$ cat src/rtl/timing_pkg.sv
// Shared codes for the 4004 instruction-cycle timing sequencer: subcycle and
// phase-slot encodings plus the hold FSM state type.
package timing_pkg;

  localparam int NUM_SUBCYCLES = 8;

  localparam logic [2:0] SC_A1 = 3'd0;
  localparam logic [2:0] SC_A2 = 3'd1;
  localparam logic [2:0] SC_A3 = 3'd2;
  localparam logic [2:0] SC_M1 = 3'd3;
  localparam logic [2:0] SC_M2 = 3'd4;
  localparam logic [2:0] SC_X1 = 3'd5;
  localparam logic [2:0] SC_X2 = 3'd6;
  localparam logic [2:0] SC_X3 = 3'd7;

  typedef enum logic [1:0] {
    SLOT_CLK1 = 2'd0,
    SLOT_GAP1 = 2'd1,
    SLOT_CLK2 = 2'd2,
    SLOT_GAP2 = 2'd3
  } slot_t;

  typedef enum logic {
    ST_RUN  = 1'b0,
    ST_HELD = 1'b1
  } hold_state_t;

endpackage

$ cat src/rtl/timing_sequencer_if.sv
// Debug handshake and timing outputs of the sequencer, bundled for the boards
// that consume them.
interface timing_sequencer_if;
  logic       hold;
  logic       step;
  logic       held;
  logic       clk1;
  logic       clk2;
  logic       sync;
  logic       a12, a22, a32, m12, m22, x12, x22, x32;
  logic       x21_clk2;
  logic       x31_clk2;
  logic [2:0] subcycle;

  modport master (
    output hold, step,
    input  held, clk1, clk2, sync,
    input  a12, a22, a32, m12, m22, x12, x22, x32,
    input  x21_clk2, x31_clk2, subcycle
  );

  modport slave (
    input  hold, step,
    output held, clk1, clk2, sync,
    output a12, a22, a32, m12, m22, x12, x22, x32,
    output x21_clk2, x31_clk2, subcycle
  );
endinterface

$ cat src/rtl/phase_divider.sv
// Divides sysclk into the four phase slots of a subcycle; each slot lasts
// PHASE_LEN sysclk. Freezes in place while enable is low.
module phase_divider
  import timing_pkg::*;
#(
  parameter int PHASE_LEN = 2
) (
  input  logic  sysclk,
  input  logic  poc,
  input  logic  enable,
  output slot_t slot,
  output logic  slot_last,
  output logic  sub_tick
);

  logic [3:0] slot_cnt;

  assign slot_last = (slot_cnt == 4'(PHASE_LEN - 1));
  assign sub_tick  = enable && slot_last && (slot == SLOT_GAP2);

  // NOTE: sequential state uses non-blocking assignments so every register
  // samples the pre-edge values regardless of statement order.
  always_ff @(posedge sysclk) begin
    if (poc) begin
      slot_cnt <= '0;
      slot     <= SLOT_CLK1;
    end else if (enable) begin
      if (slot_last) begin
        slot_cnt <= '0;
        slot     <= slot_t'(2'(slot + 2'd1));
      end else begin
        slot_cnt <= slot_cnt + 4'd1;
      end
    end
  end

endmodule

$ cat src/rtl/timing_sequencer.sv
// 4004 instruction-cycle timing: subcycle counter, hold/step debug FSM and the
// registered strobe, clock-window, gate and SYNC outputs.
module timing_sequencer
  import timing_pkg::*;
#(
  parameter int PHASE_LEN = 2
) (
  input  logic               sysclk,
  input  logic               poc,
  timing_sequencer_if.slave  bus
);

  hold_state_t state;
  logic        step_pending;
  logic [2:0]  sub;
  slot_t       slot;
  logic        slot_last;
  logic        sub_tick;
  logic [NUM_SUBCYCLES-1:0] strobe;

  logic run;
  logic cycle_end;

  assign run       = (state == ST_RUN);
  assign cycle_end = sub_tick && (sub == SC_X3);

  phase_divider #(.PHASE_LEN(PHASE_LEN)) u_div (
    .sysclk    (sysclk),
    .poc       (poc),
    .enable    (run),
    .slot      (slot),
    .slot_last (slot_last),
    .sub_tick  (sub_tick)
  );

  // Outputs decode the counter state one sysclk late; while HELD they are
  // forced quiet, so the held A1 slot 0 never shows clk1.
  always_ff @(posedge sysclk) begin
    if (poc) begin
      state        <= ST_RUN;
      step_pending <= 1'b0;
      sub          <= SC_A1;
      strobe       <= '0;
      bus.held     <= 1'b0;
      bus.clk1     <= 1'b0;
      bus.clk2     <= 1'b0;
      bus.sync     <= 1'b0;
      bus.x21_clk2 <= 1'b1;
      bus.x31_clk2 <= 1'b1;
      bus.subcycle <= SC_A1;
    end else begin
      if (sub_tick) sub <= sub + 3'd1;

      case (state)
        ST_RUN: begin
          step_pending <= 1'b0;
          if (cycle_end && bus.hold) state <= ST_HELD;
        end
        ST_HELD: begin
          if (step_pending || !bus.hold) begin
            state        <= ST_RUN;
            step_pending <= 1'b0;
          end else begin
            step_pending <= bus.step;
          end
        end
        default: state <= ST_RUN;
      endcase

      strobe       <= (run && slot == SLOT_CLK2 && slot_last) ? (8'b1 << sub) : '0;
      bus.held     <= !run;
      bus.clk1     <= run && (slot == SLOT_CLK1);
      bus.clk2     <= run && (slot == SLOT_CLK2);
      bus.sync     <= run && (sub == SC_X3);
      bus.x21_clk2 <= !(run && sub == SC_X2 && slot == SLOT_CLK2);
      bus.x31_clk2 <= !(run && sub == SC_X3 && slot == SLOT_CLK2);
      bus.subcycle <= sub;
    end
  end

  assign bus.a12 = strobe[SC_A1];
  assign bus.a22 = strobe[SC_A2];
  assign bus.a32 = strobe[SC_A3];
  assign bus.m12 = strobe[SC_M1];
  assign bus.m22 = strobe[SC_M2];
  assign bus.x12 = strobe[SC_X1];
  assign bus.x22 = strobe[SC_X2];
  assign bus.x32 = strobe[SC_X3];

endmodule
$ cat src/flat_wrapper.sv
// flat-port wrapper written by rule: the top's interface ports become plain ports
module timing_sequencer_flat import timing_pkg::*;
#(
  parameter int PHASE_LEN = 2
)
  (sysclk, poc, bus_hold, bus_step, bus_held, bus_clk1, bus_clk2, bus_sync, bus_a12, bus_a22, bus_a32, bus_m12, bus_m22, bus_x12, bus_x22, bus_x32, bus_x21_clk2, bus_x31_clk2, bus_subcycle);
  timing_sequencer_if bus_i ();
  input  logic sysclk;
  input  logic poc;
  input wire logic [$bits(bus_i.hold)-1:0] bus_hold;
  input wire logic [$bits(bus_i.step)-1:0] bus_step;
  output wire logic [$bits(bus_i.held)-1:0] bus_held;
  output wire logic [$bits(bus_i.clk1)-1:0] bus_clk1;
  output wire logic [$bits(bus_i.clk2)-1:0] bus_clk2;
  output wire logic [$bits(bus_i.sync)-1:0] bus_sync;
  output wire logic [$bits(bus_i.a12)-1:0] bus_a12;
  output wire logic [$bits(bus_i.a22)-1:0] bus_a22;
  output wire logic [$bits(bus_i.a32)-1:0] bus_a32;
  output wire logic [$bits(bus_i.m12)-1:0] bus_m12;
  output wire logic [$bits(bus_i.m22)-1:0] bus_m22;
  output wire logic [$bits(bus_i.x12)-1:0] bus_x12;
  output wire logic [$bits(bus_i.x22)-1:0] bus_x22;
  output wire logic [$bits(bus_i.x32)-1:0] bus_x32;
  output wire logic [$bits(bus_i.x21_clk2)-1:0] bus_x21_clk2;
  output wire logic [$bits(bus_i.x31_clk2)-1:0] bus_x31_clk2;
  output wire logic [$bits(bus_i.subcycle)-1:0] bus_subcycle;
  assign bus_i.hold = bus_hold;
  assign bus_i.step = bus_step;
  assign bus_held = bus_i.held;
  assign bus_clk1 = bus_i.clk1;
  assign bus_clk2 = bus_i.clk2;
  assign bus_sync = bus_i.sync;
  assign bus_a12 = bus_i.a12;
  assign bus_a22 = bus_i.a22;
  assign bus_a32 = bus_i.a32;
  assign bus_m12 = bus_i.m12;
  assign bus_m22 = bus_i.m22;
  assign bus_x12 = bus_i.x12;
  assign bus_x22 = bus_i.x22;
  assign bus_x32 = bus_i.x32;
  assign bus_x21_clk2 = bus_i.x21_clk2;
  assign bus_x31_clk2 = bus_i.x31_clk2;
  assign bus_subcycle = bus_i.subcycle;
  timing_sequencer #(.PHASE_LEN(PHASE_LEN)) u_core (.sysclk(sysclk), .poc(poc), .bus(bus_i));
endmodule
$ cat config.mk
export PLATFORM = ihp-sg13g2
export DESIGN_NAME = timing_sequencer_flat
export DESIGN_NICKNAME = d
export VERILOG_FILES = /design/src/rtl/timing_pkg.sv /design/src/rtl/timing_sequencer_if.sv /design/src/rtl/phase_divider.sv /design/src/rtl/timing_sequencer.sv /design/src/flat_wrapper.sv
export SDC_FILE = /design/constraint.sdc
export NUM_CORES = 1
export LEC_CHECK = 0
export ABC_AREA = 1
export BUFFER_PORTS_ARGS = -buffer_cell sg13g2_buf_2
export CELL_PAD_IN_SITES_DETAIL_PLACEMENT = 0
export CELL_PAD_IN_SITES_GLOBAL_PLACEMENT = 1
export CORE_UTILIZATION = 40
export CTS_CLUSTER_DIAMETER = 60
export CTS_CLUSTER_SIZE = 7
export DETAILED_ROUTE_END_ITERATION = 8
export PLACE_DENSITY_LB_ADDON = 0.25
export SLEW_MARGIN = 10
export SYNTH_ARGS = -nofsm -noshare
export SYNTH_HDL_FRONTEND = slang
export SYNTH_SLANG_ARGS = --single-unit
$ cat constraint.sdc
create_clock -name sysclk -period 1.3 [get_ports sysclk]
set_clock_uncertainty 0.1 [all_clocks]
set_input_delay 0.26 -clock sysclk [delete_from_list [all_inputs] [get_ports sysclk]]
set_output_delay 0.26 -clock sysclk [all_outputs]
set_load 0.02 [all_outputs]
==> qor.csv, run 1 <==
metric;value;unit
sequential-to-total area share from yosys stat;66.1;%
max_cap viols;0;
initial antenna violation count;0;
DP HPWL;2480;um
max-fanout violation count;0;
layout cell share with drive strength beyond 1;19.5;%
die area;0.0115;mm^2
io pins;21;
Detail Route Antenna Nets;0;
Fillers;302;
dpl cells;164;
Die X;107;um
hold path startpoint;bus_step;
n_taps;0;
first-pass GRT wire length;4990;um
Final setup violation count;0;
Pwr Density;608;mW/mm^2
fmax;945;MHz
Initial DRC Count;45;
non-filler cells, final;169;
First-pass DRT Iterations;2;
core area;0.00487;mm^2
status;completed;
H-tree levels;2;
top cells by area, synth;dfrbpq_1 66%, nand2_1 7.0%, nor2_1 7.0%;
DRC violations left;0;
Internal Power;1.33;mW
Area Overhead vs Synth;21.7;%
Compound-Gate Fraction of Synth Area;1.31;%
Die H;107;um
sw power;0.207;mW
critical path peak fanout;5;
Multi-input gate area;582;um^2
WP data arrival;1020;ps
Clock Tree Root;buf_4;
Post-CTS Setup Inserts;0;
largest net degree at the start of global routing;9;
Placed Area;0.00245;mm^2
Metal2 WL;1580;um
crit end category;flop;
initial core utilization;42.7;%
Routed Metal4 length;29;um
number of port buffers;20;
Worst Hold Class;in2reg;
Syn Area/Cell;17.7;um^2
final global-route overflow total;0;
Worst Setup SP;u_core.state;
hold buffers post-CTS;0;
Final Hold Viols;0;
mux share of post-synthesis cell area;0;%
fin crit share;81.4;%
TritonCTS clock tree;done;
WL/cell;17.8;um
worst hold slack;119;ps
post-layout util;51.9;%
number of global-route vias before repair;883;
worst skew pair latency;190;ps
Metal3 routed WL;1400;um
CP Class;reg2reg;
post-synthesis cell count;117;
Reg area;0.00137;mm^2
XOR/XNOR Fraction of Synth Area;0;%
Startpoint Class;flop;
CP Data Required Time;1260;ps
clk sinks;28;
post-synthesis cell area;0.00208;mm^2
flops & latches, synth;28;
routed vias/inst;4.74;
Nets;175;
Synth top area share;66.1;%
Leak;151;nW
design area;0.00253;mm^2
CTS buffer count;5;
post-synthesis cell type count;19;
diode count;0;
total power;1.53;mW
total wire length;3010;um
RSZ-0062 raised after global routing;no;
Slew Limit Fails;0;
maximum VDD drop;3.75;mV
Rel. slew slack;91.9;%
clock buffer depth;2;
setup TNS;0;ps
via count;801;
largest family of logic cells by synthesized area;simple AND/OR/NAND/NOR gates;
clock transition at the registers of the reported paths;50;ps
Setup WS post-layout;242;ps
Worst Max-Slew Pin Slew;203;ps
combinational fraction of design power;3.5;%
Net Sw Frac;13.5;%
FP Rows;18;
Worst R2R Start;u_core.state;
Placement Setup Slack;256;ps
GRT Resource Usage Total;4.04;%
Sequential Power Share;76.7;%
GP Congestion;0.457;
Clock power frac;19.8;%
Ys Warns;1;
largest area contributor in the netlist;dfrbpq_1;
simple-gate share of the synthesized area;26.7;%
Tmin final;1060;ps
# resized after CTS;0;
## worst paths after layout
kind	to	slack (ps)	depth (start not counted)
max	u_core.strobe[3]	240	5
max reg2reg	u_core.strobe[3]	240	5
min	u_core.step_pending	120	3
min reg2reg	u_core.bus.clk1	210	1
## critical path: stages, from the launching register on
cell and delay (ps):
dfrbpq_1 240, inv_4 50, nand3_1 120, nor2_2 110, nand3_1 200, nor2_1 100
## cell usage after synthesis, drive strengths merged
library cell  number
nand2b             2
nand2             21
buf                1
dfrbpq            28
nor3               9
a21oi              3
nand3              4
inv               18
nor4               4
nor2              22
nand3b             1
nor2b              3
tiehi              1
## power groups by stage
stage | Combinational (mW) | Sequential (mW) | Clock (mW)
floorplan | 0.0343 | 1.19 | 0
global placement | 0.0524 | 1.19 | 0
detailed placement | 0.0524 | 1.19 | 0
CTS | 0.0526 | 1.18 | 0.318
global route | 0.0620 | 1.18 | 0.349
finish | 0.0533 | 1.18 | 0.305
## routing by layer
metal | global-route usage, % | vias up | share of wire (%)
Metal1 | - | 463 | -
Metal2 | 9.34 | 334 | 52
Metal3 | 7.07 | 4 | 47
Metal4 | 0 | 0 | 0.96
Metal5 | 0 | - | 0
## cell usage in the layout (no fill, tap or decap)
cell / count
inv_4: 1
nor3_1: 8
nor4_1: 4
nand2_1: 20
dfrbpq_1: 28
inv_2: 2
buf_4: 5
inv_1: 15
nand2b_1: 1
nand3b_1: 1
nor2b_1: 3
buf_1: 1
nand2b_2: 1
nand3_1: 4
tiehi: 28
nor2_2: 2
nor3_2: 1
buf_2: 20
a21oi_1: 3
nor2_1: 20
nand2_2: 1
## sequential cells by signal, indices dropped and copies added (netlist names), 2 cells and up
register               flops
u_core.u_div.slot_cnt      4
u_core.bus.subcycle        3
u_core.strobe              8
u_core.sub                 3
u_core.u_div.slot          2
## logic make-up after synthesis
logic type | after synthesis
other cells | 1
simple gates | 66
buf+inv | 19
compound gates | 3
flops | 28
## cell type report
| cell class | instances | area share, % |
|---|---|---|
| Tie cell | 28 | 8.05 |
| Timing Repair Buffer | 21 | 7.47 |
| Clock buffer | 5 | 2.87 |
| Multi-Input combinational cell | 69 | 23.1 |
| Sequential cell | 28 | 54.3 |
| Inverter | 18 | 4.24 |
Power figures use the tool's default switching activity.
==> run 2, diff against run 1 <==
Settings changed: CORE_UTILIZATION 40 to 39.
Clock period 1.3 ns to 0.9 ns, I/O delays scaled along.
==> qor.csv, run 2 (synthesis gave the netlist of run 1 again) <==
metric;value;unit;change
status;finished, violations left;;
failing checks;negative setup slack;;
Rel. slew slack;94.7;%;+2.8 points
TritonCTS clock tree;done;;
max_cap viols;0;;unchanged
Internal Power;1.95;mW;+47%
clk sinks;28;;unchanged
clock buffer depth;2;;unchanged
GRT Resource Usage Total;4.48;%;+0.44 points
CP Class;reg2reg;;
Pwr Density;775;mW/mm^2;+28%
Initial DRC Count;38;;-16%
clock transition at the registers of the reported paths;40;ps;about the same
diode count;0;;unchanged
Tmin final;945;ps;-114 ps
reg2reg setup slack;-40;ps;-290 ps
Die X;108;um;+0.86%
total wire length;3440;um;+14%
io pins;21;;unchanged
First-pass DRT Iterations;4;;+2
H-tree levels;2;;unchanged
Leak;134;nW;-11%
Setup WS post-layout;-44.6;ps;-286 ps
Nets;209;;+19%
top flop regs;u_core.strobe x8, u_core.u_div.slot_cnt x4;;
RSZ-0062 raised after global routing;yes;;
WP data arrival;910;ps;-110 ps
critical path peak fanout;4;;-1
max reg flops;8;;unchanged
Area Overhead vs Synth;41.5;%;
core area;0.00493;mm^2;+1.3%
fin crit share;105;%;+24 points
max-fanout violation count;0;;unchanged
Clock Tree Root;buf_4;;
hold buffers post-CTS;0;;unchanged
number of global-route vias before repair;973;;+10%
worst skew pair latency;200;ps;about the same
Worst Hold Class;in2reg;;
CP Data Required Time;870;ps;-390 ps
final global-route overflow total;0;;unchanged
Placement Setup Slack;-76.5;ps;-333 ps
Detail Route Antenna Nets;0;;unchanged
Clock power frac;19.6;%;-0.2 points
DP HPWL;2600;um;+4.8%
Slew Limit Fails;0;;unchanged
Startpoint Class;flop;;
hold path startpoint;bus_step;;
fmax;1060;MHz;+12%
maximum VDD drop;5.69;mV;+51%
number of port buffers;20;;unchanged
initial core utilization;42.1;%;-0.56 points
Final setup violation count;13;;+13
layout cell share with drive strength beyond 1;36.9;%;+17 points
Hold Path Stages;3;;unchanged
WL/cell;16.9;um;-4.9%
GP Congestion;0.464;;+1.5%
first-pass GRT wire length;5550;um;+11%
via count;920;;+15%
Biggest register;u_core.strobe;;
n_taps;0;;unchanged
Sequential Power Share;74.8;%;-1.9 points
Critical R2R Capture;u_core.strobe[1];;
Net Sw Frac;14.4;%;+0.89 points
CTS buffer count;5;;unchanged
crit end category;flop;;
design area;0.00294;mm^2;+16%
worst hold slack;39.4;ps;-80.0 ps
commonest cells after routing, fill and taps aside;28 x buf_1, 28 x tiehi, 26 x buf_2;;
combinational fraction of design power;5.6;%;+2.1 points
Placed Area;0.00265;mm^2;+8.1%
Final Hold Viols;0;;unchanged
die area;0.0117;mm^2;+1.7%
DRC violations left;0;;unchanged
routed vias/inst;4.53;;-4.4%
initial antenna violation count;0;;unchanged
worst r2r path cells;6;;+1
post-layout util;59.6;%;+7.7 points
sw power;0.327;mW;+58%
Worst Max-Slew Pin Slew;133;ps;-70.4 ps
Worst R2R Start;u_core.state;;
largest net degree at the start of global routing;9;;unchanged
setup TNS;-181;ps;-181 ps
Worst Hold Endpoint;u_core.step_pending;;
FP Rows;18;;unchanged
Die H;108;um;+0.86%
## run 2: cell count changes in the layout (fill, tap and decap cells not counted), moves of 8 or more
cell / previous run / this run
buf_1: 1 / 28
nand2_1: 20 / 12
nand2_2: 1 / 9
nor2_1: 20 / 10
nor2_2: 2 / 12
## run 2: layout make-up
| type | instances | area, um^2 |
|---|---|---|
| clock buffers | 5 | 72.6 |
| fillers | 283 | 1990 |
| inverters | 18 | 111 |
| multi-input cells | 69 | 715 |
| flip-flops and latches | 28 | 1380 |
| tie cells | 28 | 203 |
| repair buffers | 55 | 454 |
## run 2: worst max-delay path: stages, from the launching register on
cell      delay [ps]
dfrbpq_2         200
inv_4             30
nand3_1          110
nor2_2           110
nand3_1          100
buf_4            100
nor3_2            60
## run 2: power groups by stage
| stage | registers, mW | logic, mW | clock network, mW |
|---|---|---|---|
| 6_report | 1.70 | 0.128 | 0.446 |
| 5_1_grt | 1.70 | 0.143 | 0.510 |
| 4_1_cts | 1.70 | 0.113 | 0.462 |
| 3_5_place_dp | 1.72 | 0.0968 | 0 |
| 3_3_place_gp | 1.72 | 0.0953 | 0 |
| 2_1_floorplan | 1.72 | 0.0496 | 0 |
## run 2: metal layers
metal	share of wire, %	GRT usage [%]	routed length (um)	vias up
Metal4	1.7	0	57	0
Metal2	56	11.7	1920	373
Metal1	-	-	-	534
Metal5	0	0	0	-
Metal3	42	6.79	1460	13
## run 2: worst max path at each step
stage,start,depth (start not counted),slack [ps],end
2_1_floorplan,u_core.state,5,30,u_core.strobe[1]
3_3_place_gp,u_core.u_div.slot_cnt[0],6,-40,u_core.state
3_5_place_dp,u_core.u_div.slot_cnt[0],6,-80,u_core.state
4_1_cts,u_core.u_div.slot_cnt[0],6,-40,u_core.sub[1]
5_1_grt,u_core.state,6,-120,u_core.strobe[1]
6_report,u_core.state,6,-40,u_core.strobe[1]
## run 2: what timing repair did
| action | CTS | global route |
|---|---|---|
| endpoints found under the setup margin | 17 | 20 |
| endpoints found under the hold margin | 0 | 0 |
| pin swaps | 8 | 13 |
| setup buffers | 6 | 4 |
| resized for setup | 23 | 17 |
## run 2: stage by stage
stage	std cells	power, mW
final	203	2.28
after CTS	201	2.27
after floorplan	144	1.77
after detailed placement	190	1.82
after global routing	203	2.35
after global placement	190	1.81
==> run 3, diff against run 2 <==
==> constraint.sdc (replaced) <==
create_clock -name sysclk -period 0.9 [get_ports sysclk]
set_clock_uncertainty 0.1 [all_clocks]
set_input_delay 0.135 -clock sysclk [delete_from_list [all_inputs] [get_ports sysclk]]
set_output_delay 0.135 -clock sysclk [all_outputs]
set_load 0.01 [all_outputs]
==> qor.csv, run 3 (synthesis gave the netlist of run 1 again) <==
metric;value;unit;change
status;finished, violations left;;
failing checks;negative setup slack;;
fin crit share;110;%;+4.8 points
Setup WS post-layout;-87.9;ps;-43.4 ps
First-pass DRT Iterations;4;;unchanged
Pwr Density;771;mW/mm^2;-0.48%
io pins;21;;unchanged
Placement Setup Slack;-68.7;ps;+7.75 ps
Metal3 routed WL;1490;um;+2.0%
Worst R2R Start;u_core.u_div.slot_cnt[1];;
GRT Resource Usage Total;4.61;%;+0.13 points
Final setup violation count;9;;-4
Final Hold Viols;0;;unchanged
GP Congestion;0.465;;+0.26%
TritonCTS clock tree;done;;
crit end category;flop;;
routed vias/inst;4.55;;+0.31%
commonest cells after routing, fill and taps aside;29 x buf_1, 28 x tiehi, 26 x buf_2;;
max-fanout violation count;0;;unchanged
non-filler cells, final;207;;+2.0%
design area;0.00296;mm^2;+0.80%
n_taps;0;;unchanged
maximum VDD drop;6.43;mV;+13%
via count;941;;+2.3%
Leak;132;nW;-1.9%
clock transition at the registers of the reported paths;50;ps;about the same
RSZ-0062 raised after global routing;yes;;
fmax;1010;MHz;-4.4%
critical path peak fanout;3;;-1
Biggest register;u_core.strobe;;
WL/cell;16.7;um;-1.1%
max reg flops;8;;unchanged
CTS buffer count;5;;unchanged
Clock Tree Root;buf_4;;
hold path startpoint;bus_hold;;
FP Rows;18;;unchanged
Die H;108;um;unchanged
worst r2r path cells;7;;+1
setup TNS;-269;ps;-88.7 ps
number of port buffers;20;;unchanged
Rel. slew slack;94.0;%;-0.66 points
Die X;108;um;unchanged
Initial DRC Count;43;;+13%
dpl cells;192;;+1.1%
clock buffer depth;2;;unchanged
post-layout util;60.0;%;+0.48 points
CP Data Required Time;880;ps;about the same
Slew Limit Fails;0;;unchanged
Nets;213;;+1.9%
WP data arrival;970;ps;+60 ps
initial antenna violation count;0;;unchanged
worst skew pair latency;200;ps;about the same
die area;0.0117;mm^2;unchanged
Detail Route Antenna Nets;0;;unchanged
initial core utilization;42.1;%;unchanged
core area;0.00493;mm^2;unchanged
number of global-route vias before repair;1023;;+5.1%
max_cap viols;0;;unchanged
Metal2 WL;1950;um;+1.7%
largest net degree at the start of global routing;9;;unchanged
Area Overhead vs Synth;42.7;%;
Placed Area;0.00267;mm^2;+0.55%
first-pass GRT wire length;5750;um;+3.5%
CP Class;reg2reg;;
Startpoint Class;flop;;
Routed Metal4 length;24;um;-58%
Hold Path Stages;3;;unchanged
Tmin final;988;ps;+43.4 ps
H-tree levels;2;;unchanged
Worst Max-Slew Pin Slew;149;ps;+16.4 ps
top flop regs;u_core.strobe x8, u_core.u_div.slot_cnt x4;;
Worst Setup SP;u_core.u_div.slot_cnt[1];;
Fillers;295;;+4.2%
diode count;0;;unchanged
Worst Hold Class;in2reg;;
final global-route overflow total;0;;unchanged
total wire length;3470;um;+0.81%
DP HPWL;2600;um;-0.11%
most common cell after layout, fill and taps aside;buf_1;;
DRC violations left;0;;unchanged
total power;2.28;mW;+0.32%
worst hold slack;37.7;ps;-1.63 ps
clk sinks;28;;unchanged
layout cell share with drive strength beyond 1;33.3;%;-3.6 points
run 3: layout make-up:
cell class | instances | area, um^2 | share of cell area (%)
sequential | 28 | 1380 | 46.6
inverter | 18 | 114 | 3.86
multi-input combinational | 69 | 675 | 22.8
clock buffer | 5 | 72.6 | 2.45
timing repair buffer | 59 | 515 | 17.4
tie | 28 | 203 | 6.86
run 3: worst max-delay path, cell delays in order (launching register included):
cell and delay [ps]:
dfrbpq_1 200, nor2_2 70, nand3_1 90, buf_4 100, buf_2 80, nor3_1 110, nor2b_1 60, nor2_1 60
run 3: path summary, 6_finish.rpt:
check,endpoint,slack (ps)
hold reg to reg,u_core.strobe[5],230
setup reg to reg,u_core.sub[2],-90
setup / recovery,u_core.sub[2],-90
hold / removal,u_core.step_pending,40
run 3: what timing repair did:
item                                   4_1_cts  5_1_grt
setup endpoints to repair                   15       16
hold buffers                                 1        0
setup buffers                                8        3
endpoints found under the hold margin        1        0
pin swaps                                    2        6
gates resized for setup                     12       22
run 3: metal layers:
| layer | share of wire, % | vias up | global-route usage (%) |
|---|---|---|---|
| Metal5 | 0 | - | 0 |
| Metal2 | 56 | 391 | 11.7 |
| Metal3 | 43 | 6 | 7.27 |
| Metal4 | 0.69 | 0 | 0 |
| Metal1 | - | 544 | - |
run 3: power breakdown:
part | switching (mW) | internal [mW]
clock | 0.238 | 0.205
combinational | 0.0761 | 0.0603
sequential | 0.00961 | 1.69
